<file path="config.mk">
export PLATFORM = asap7
export DESIGN_NAME = hashed_pbp
export DESIGN_NICKNAME = d
export VERILOG_FILES = /design/src/rtl/hashed_pbp.sv
export SDC_FILE = /design/constraint.sdc
export NUM_CORES = 2
export LEC_CHECK = 0
export BUFFER_PORTS_ARGS = -buffer_cell BUFx2_ASAP7_75t_R
export CORE_MARGIN = 0.5
export CORE_UTILIZATION = 40
export CORNER = TC
export DETAILED_ROUTE_END_ITERATION = 12
export PLACE_DENSITY = 0.63
export RECOVER_POWER = 100
export SLEW_MARGIN = 20
export SYNTH_ARGS = -nofsm -noshare
export SYNTH_HDL_FRONTEND = slang
export SYNTH_SLANG_ARGS = --single-unit
</file>
<file path="constraint.sdc">
# times in ps, capacitances in fF
create_clock -name clk -period 2430 [get_ports clk]
set_clock_uncertainty 10 [all_clocks]
set_input_delay 121.5 -clock clk [delete_from_list [all_inputs] [get_ports clk]]
set_output_delay 121.5 -clock clk [all_outputs]
set_load 10 [all_outputs]
</file>
<file path="src/rtl/hashed_pbp.sv">
// Hashed perceptron branch predictor: single-cycle lookup against a weight table,
// with a speculative/architectural global-history pair and a one-cycle training FSM.
module hashed_pbp #(
  parameter int W_BITS      = 8,
  parameter int HIST_LEN    = 12,
  parameter int NUM_ENTRIES = 16,
  parameter int THETA       = 37,
  parameter int HASH        = 1,
  localparam int YW         = W_BITS + $clog2(HIST_LEN + 1)
) (
  input  logic                 clk,
  input  logic                 rst,
  input  logic                 pred_valid,
  input  logic [31:0]          pred_pc,
  output logic                 pred_taken,
  output logic signed [YW-1:0] pred_y,
  output logic [HIST_LEN-1:0]  pred_ghr,
  input  logic                 upd_valid,
  output logic                 upd_ready,
  input  logic [31:0]          upd_pc,
  input  logic                 upd_taken,
  input  logic                 upd_pred_taken,
  input  logic signed [YW-1:0] upd_y,
  input  logic [HIST_LEN-1:0]  upd_ghr,
  output logic                 mispredict,
  output logic                 init_done
);

  localparam int IDX = $clog2(NUM_ENTRIES);

  typedef logic signed [W_BITS-1:0] w_t;
  typedef enum logic [1:0] {INIT, IDLE, TRAIN} state_t;

  localparam w_t              W_MAX   = w_t'((1 << (W_BITS - 1)) - 1);
  localparam w_t              W_MIN   = -W_MAX;
  localparam logic signed [YW-1:0] THETA_Y = YW'(THETA);

  state_t              state_q;
  logic [IDX-1:0]      init_cnt_q;
  logic                ready_q;
  logic                done_q;
  logic [HIST_LEN-1:0] spec_ghr_q;
  logic [HIST_LEN-1:0] arch_ghr_q;
  logic [IDX-1:0]      trn_idx_q;
  logic                trn_en_q;
  logic                trn_taken_q;
  logic [HIST_LEN-1:0] trn_ghr_q;
  w_t                  tbl_q [NUM_ENTRIES][HIST_LEN+1];

  logic                 accept;
  logic                 within_theta;
  logic [IDX-1:0]       pred_idx;
  logic [IDX-1:0]       upd_idx;
  logic signed [YW-1:0] y_raw;
  logic                 unused_bits;

  function automatic logic signed [YW-1:0] sx(input w_t w);
    return {{(YW - W_BITS){w[W_BITS-1]}}, w};
  endfunction

  function automatic w_t sat_step(input w_t w, input logic up);
    if (up) begin
      return (w == W_MAX) ? w : w + w_t'(1);
    end else begin
      return (w == W_MIN) ? w : w - w_t'(1);
    end
  endfunction

  assign pred_idx = pred_pc[IDX+1:2] ^ ((HASH != 0) ? spec_ghr_q[IDX-1:0] : '0);
  assign upd_idx  = upd_pc[IDX+1:2]  ^ ((HASH != 0) ? upd_ghr[IDX-1:0]    : '0);

  assign accept       = upd_valid & ready_q;
  assign mispredict   = accept & (upd_taken != upd_pred_taken);
  assign within_theta = (upd_y <= THETA_Y) && (upd_y >= -THETA_Y);

  assign upd_ready = ready_q;
  assign init_done = done_q;
  assign pred_ghr  = spec_ghr_q;

  always_comb begin
    y_raw = sx(tbl_q[pred_idx][HIST_LEN]);
    for (int unsigned i = 0; i < HIST_LEN; i++) begin
      y_raw = spec_ghr_q[i] ? y_raw + sx(tbl_q[pred_idx][i])
                            : y_raw - sx(tbl_q[pred_idx][i]);
    end
  end

  assign pred_y     = done_q ? y_raw : '0;
  assign pred_taken = done_q & ~y_raw[YW-1] & (y_raw != '0);

  assign unused_bits = ^{pred_pc[31:IDX+2], pred_pc[1:0], upd_pc[31:IDX+2], upd_pc[1:0]};

  always_ff @(posedge clk) begin
    if (!rst) begin
      state_q     <= INIT;
      init_cnt_q  <= '0;
      ready_q     <= 1'b0;
      done_q      <= 1'b0;
      spec_ghr_q  <= '0;
      arch_ghr_q  <= '0;
      trn_idx_q   <= '0;
      trn_en_q    <= 1'b0;
      trn_taken_q <= 1'b0;
      trn_ghr_q   <= '0;
    end else begin
      case (state_q)
        INIT: begin
          init_cnt_q <= init_cnt_q + 1'b1;
          if (init_cnt_q == IDX'(NUM_ENTRIES - 1)) begin
            state_q <= IDLE;
            ready_q <= 1'b1;
            done_q  <= 1'b1;
          end
        end
        IDLE: begin
          if (accept) begin
            state_q     <= TRAIN;
            ready_q     <= 1'b0;
            trn_idx_q   <= upd_idx;
            trn_en_q    <= (upd_taken != upd_pred_taken) | within_theta;
            trn_taken_q <= upd_taken;
            trn_ghr_q   <= upd_ghr;
          end
        end
        TRAIN: begin
          state_q <= IDLE;
          ready_q <= 1'b1;
        end
        default: begin
          state_q    <= INIT;
          init_cnt_q <= '0;
          ready_q    <= 1'b0;
          done_q     <= 1'b0;
        end
      endcase

      if (accept) begin
        arch_ghr_q <= {arch_ghr_q[HIST_LEN-2:0], upd_taken};
      end
      // A resolved misprediction rebuilds speculative history from the committed copy,
      // discarding any same-cycle speculative shift.
      if (mispredict) begin
        spec_ghr_q <= {arch_ghr_q[HIST_LEN-2:0], upd_taken};
      end else if (pred_valid && done_q) begin
        spec_ghr_q <= {spec_ghr_q[HIST_LEN-2:0], pred_taken};
      end
    end
  end

  always_ff @(posedge clk) begin
    if (rst) begin
      if (state_q == INIT) begin
        for (int unsigned i = 0; i <= HIST_LEN; i++) begin
          tbl_q[init_cnt_q][i] <= '0;
        end
      end else if (state_q == TRAIN && trn_en_q) begin
        for (int unsigned i = 0; i < HIST_LEN; i++) begin
          tbl_q[trn_idx_q][i] <= sat_step(tbl_q[trn_idx_q][i], trn_ghr_q[i] == trn_taken_q);
        end
        tbl_q[trn_idx_q][HIST_LEN] <= sat_step(tbl_q[trn_idx_q][HIST_LEN], trn_taken_q);
      end
    end
  end

endmodule

</file>
==> impl_metrics.toml <==
[run_status]
outcome = "finished with violations"
violations = "capacitance limit, slew limit"

[setup_path]
worst_path_most_repeated_cell = "FAx1"
critPathTopFamily = "adder cells"
regToRegSetupSlack_ps = 317
r2r-start = "pred_ghr[0]$_SDFFE_PN0P_"
cp-start-kind = "flop"
slowest_stage = "FAx1"
reg2regPathDepth = 45
end_kind = "output port"
required_ps = 2299
crit_arrival_ps = 2201
worstPathMaxFanout = 55
crit_buf_inv = 11
crit_type = "flop to output port"
r2r-end = "pred_ghr[0]$_SDFFE_PN0P_"
critPathMaxStageDelay_ps = 133

[sta]
rsz0062_at_grt = "no"
fin_crit_sh = 0.9598
hold_viol = 0
fin_setup_tns_ps = 0
finalCriticalPeriod_ps = 2332
tightest_slew_ps = 577.4
max_slew_margin = -0.8043
setup_viol = 0
fmax_mhz = 428.8
report.final.slew_viol_count = 388

[floorplanning]
die_x_microns = 63.40
die_area_sq_um = 4019
io_pins = 122
rows = 230
die_height_microns = 63.40
coreArea_sq_um = 3870
start_util = 0.4024

[hold_path]
min-delay-start = "upd_ghr[6]"
hp-class = "primary input to flop"
hold_depth = 2
holdPathEnd = "trn_ghr_q[6]$_SDFFE_PN0P_"

[clocking]
htreeDepth = 3
cts.clk_slew.worst_paths_ps = 17
worstSkewPairLatency_ps = 117
cts_tree = "done"
cts_hold_buf = 0
cts_num_sinks = 1716
ctsRootBufferMaster = "BUFx16f"
cts_buffers = 97
post_cts.repair.setup_buffers = 0
cts-resized-gates = 0
cts.path.max_buffers = 3

[placement]
gp_congestion = 0.5722
dpl.hpwl_microns = 23740
io_buffers = 65

[final_layout]
final.fill_count = 19240
final_cell_mix = "AO21x1 (2025), NOR2x1 (1884), DFFHQNx1 (1712), OA211x2 (1451), NAND2x1 (1426)"
syn_to_final_growth_pct = 0.9922
fin_nets = 12810
insertedDiodeCount = 0
drive_gt1_frac = 0.2557
final_common_cell = "AO21x1"

[logic_synthesis]
synth_comb_area_leader = "simple AND/OR/NAND/NOR gates"
syn_area_sq_um = 1557
synth_seq_cells = 1716
yosysWarnings = 1
yosys.area_share.simple = 0.2914
avgSynthCellArea_sq_um = 0.1159
synth_cell_types = 46
synth-main-ff-cell = "DFFHQNx1"
ys_seq_area_frac = 0.3213
syn_inst = 13440
synth_nets = 13630
synth_compound_area_frac = 0.2590
async_reset_ff_frac = 0
synth-xor-area-share = 0.02664
synthAdderAreaFrac = 0.01425

[route]
wl_per_cell_microns = 3.054
first_iter_violations = 3032
vias_per_cell = 8.591
ant_nets = 0
drc = 0
routed_wl_microns = 40880
dr_total_vias = 115000
firstDrtPassIters = 4

[global_routing]
grt_pass1_wl_microns = 58640
overflow = 0
grt_pass1_vias = 96750
grt_max_degree = 131
grt_usage = 0.1166

[flow_run]
cap_violations = 1
worst reg2reg max path, delay by kind of cell (launching register included):
kind	cells	stage delay, ps
adders and majority gates	19	1151
and+or+nand+nor	8	258
buffers and inverters	10	266
AOI/OAI and AO/OA	4	126
DFF	1	50
xor gates and xnor gates	4	247
cell type report:
type | instances | area, sq um | area share
inverter | 1042 | 45.77 | 0.02910
timing repair buffer | 262 | 28.74 | 0.01827
clock buffer | 159 | 54.22 | 0.03448
sequential | 1716 | 500.5 | 0.3182
tap | 692 | 20.18 | 0.01283
clock inverter | 23 | 2.202 | 0.001400
multi-input combinational | 9491 | 921.2 | 0.5857
kinds of logic after synthesis:
kind of cell	after synthesis
AO/OA/AOI/OAI	3956
XOR/XNOR	258
adder cells (fa/ha/maj)	113
buffers and inverters	2230
flip-flops	1716
AND/OR/NAND/NOR	5162
stage by stage:
step / hold slack (ps) / instances / setup WS, ps / util / area [sq um]
5_1_grt: 18.21 / 13390 / 6.918 / 0.4064 / 1573
3_5_place_dp: 61.52 / 13190 / 145.0 / 0.3908 / 1512
2_1_floorplan: 59.99 / 13440 / 450.0 / - / 1557
4_1_cts: 5.124 / 13370 / 43.04 / 0.4053 / 1569
3_3_place_gp: 61.58 / 13190 / 162.1 / 0.3908 / 1512
6_report: 32.77 / 13390 / 97.68 / 0.4064 / 1573
flip-flops by register name, indices dropped and copies added, names as in the netlist, named ones only:
name	flops
tbl_q	1664
pred_ghr	12
trn_ghr_q	12
arch_ghr_q	11
init_cnt_q	4
trn_idx_q	4
state_q	2
init_done	1
trn_en_q	1
trn_taken_q	1
synthesized netlist by cell type (3+ instances only):
cell type  instances  area share
XOR2x2            67      0.0069
OAI21x1           48      0.0036
OR2x2             85      0.0048
AND5x1             9     0.00067
AO221x1            7     0.00066
BUFx6f            16      0.0015
AOI211x1           3     0.00034
NAND3x1            8     0.00082
AO22x1            10     0.00084
INVx1           1039       0.029
NOR3x1             4     0.00041
AND2x2           644       0.036
AND3x1           298       0.017
AND4x1            30      0.0020
OA211x2         1451        0.11
OR4x1             36      0.0024
OA31x2            10      0.0014
OA21x2           269       0.018
AOI221x1           6     0.00079
FAx1             101       0.013
AOI21x1           61      0.0046
OA33x2            50      0.0047
BUFx2           1048       0.049
MAJx2             12      0.0010
OR3x1            733       0.041
XNOR2x2          183       0.019
NOR2x1          1884        0.11
BUFx4f            12     0.00090
NAND2x1         1426       0.080
BUFx12f            3     0.00051
DFFHQNx1        1716        0.32
AO21x1          2025        0.11
XNOR2x1            8     0.00090
AO211x2            7      0.0010
BUFx3            109      0.0061
how the worst max path moves through the flow:
stage	start	endpoint	slack [ps]	depth (start not counted)
floorplan	pred_pc[2]	pred_y[11]	450	45
global placement	pred_pc[2]	pred_y[11]	162	44
detailed placement	pred_pc[2]	pred_taken	145	47
CTS	pred_ghr[0]$_SDFFE_PN0P_	pred_taken	43	47
global route	pred_ghr[0]$_SDFFE_PN0P_	pred_y[11]	7	45
finish	pred_ghr[0]$_SDFFE_PN0P_	pred_y[11]	98	45
routing by layer:
layer | GRT usage | vias to the layer above | routed length, microns
M7 | 0 | - | 0
M6 | 0 | 0 | 0
M5 | 0.01237 | 0 | 609
M4 | 0.02002 | 359 | 4177
M3 | 0.2449 | 6511 | 20060
M2 | 0.2865 | 64970 | 16040
M1 | - | 43150 | -
Power is not shown: default switching activity piles up to over one toggle a cycle in this logic, so the estimate is an artifact.
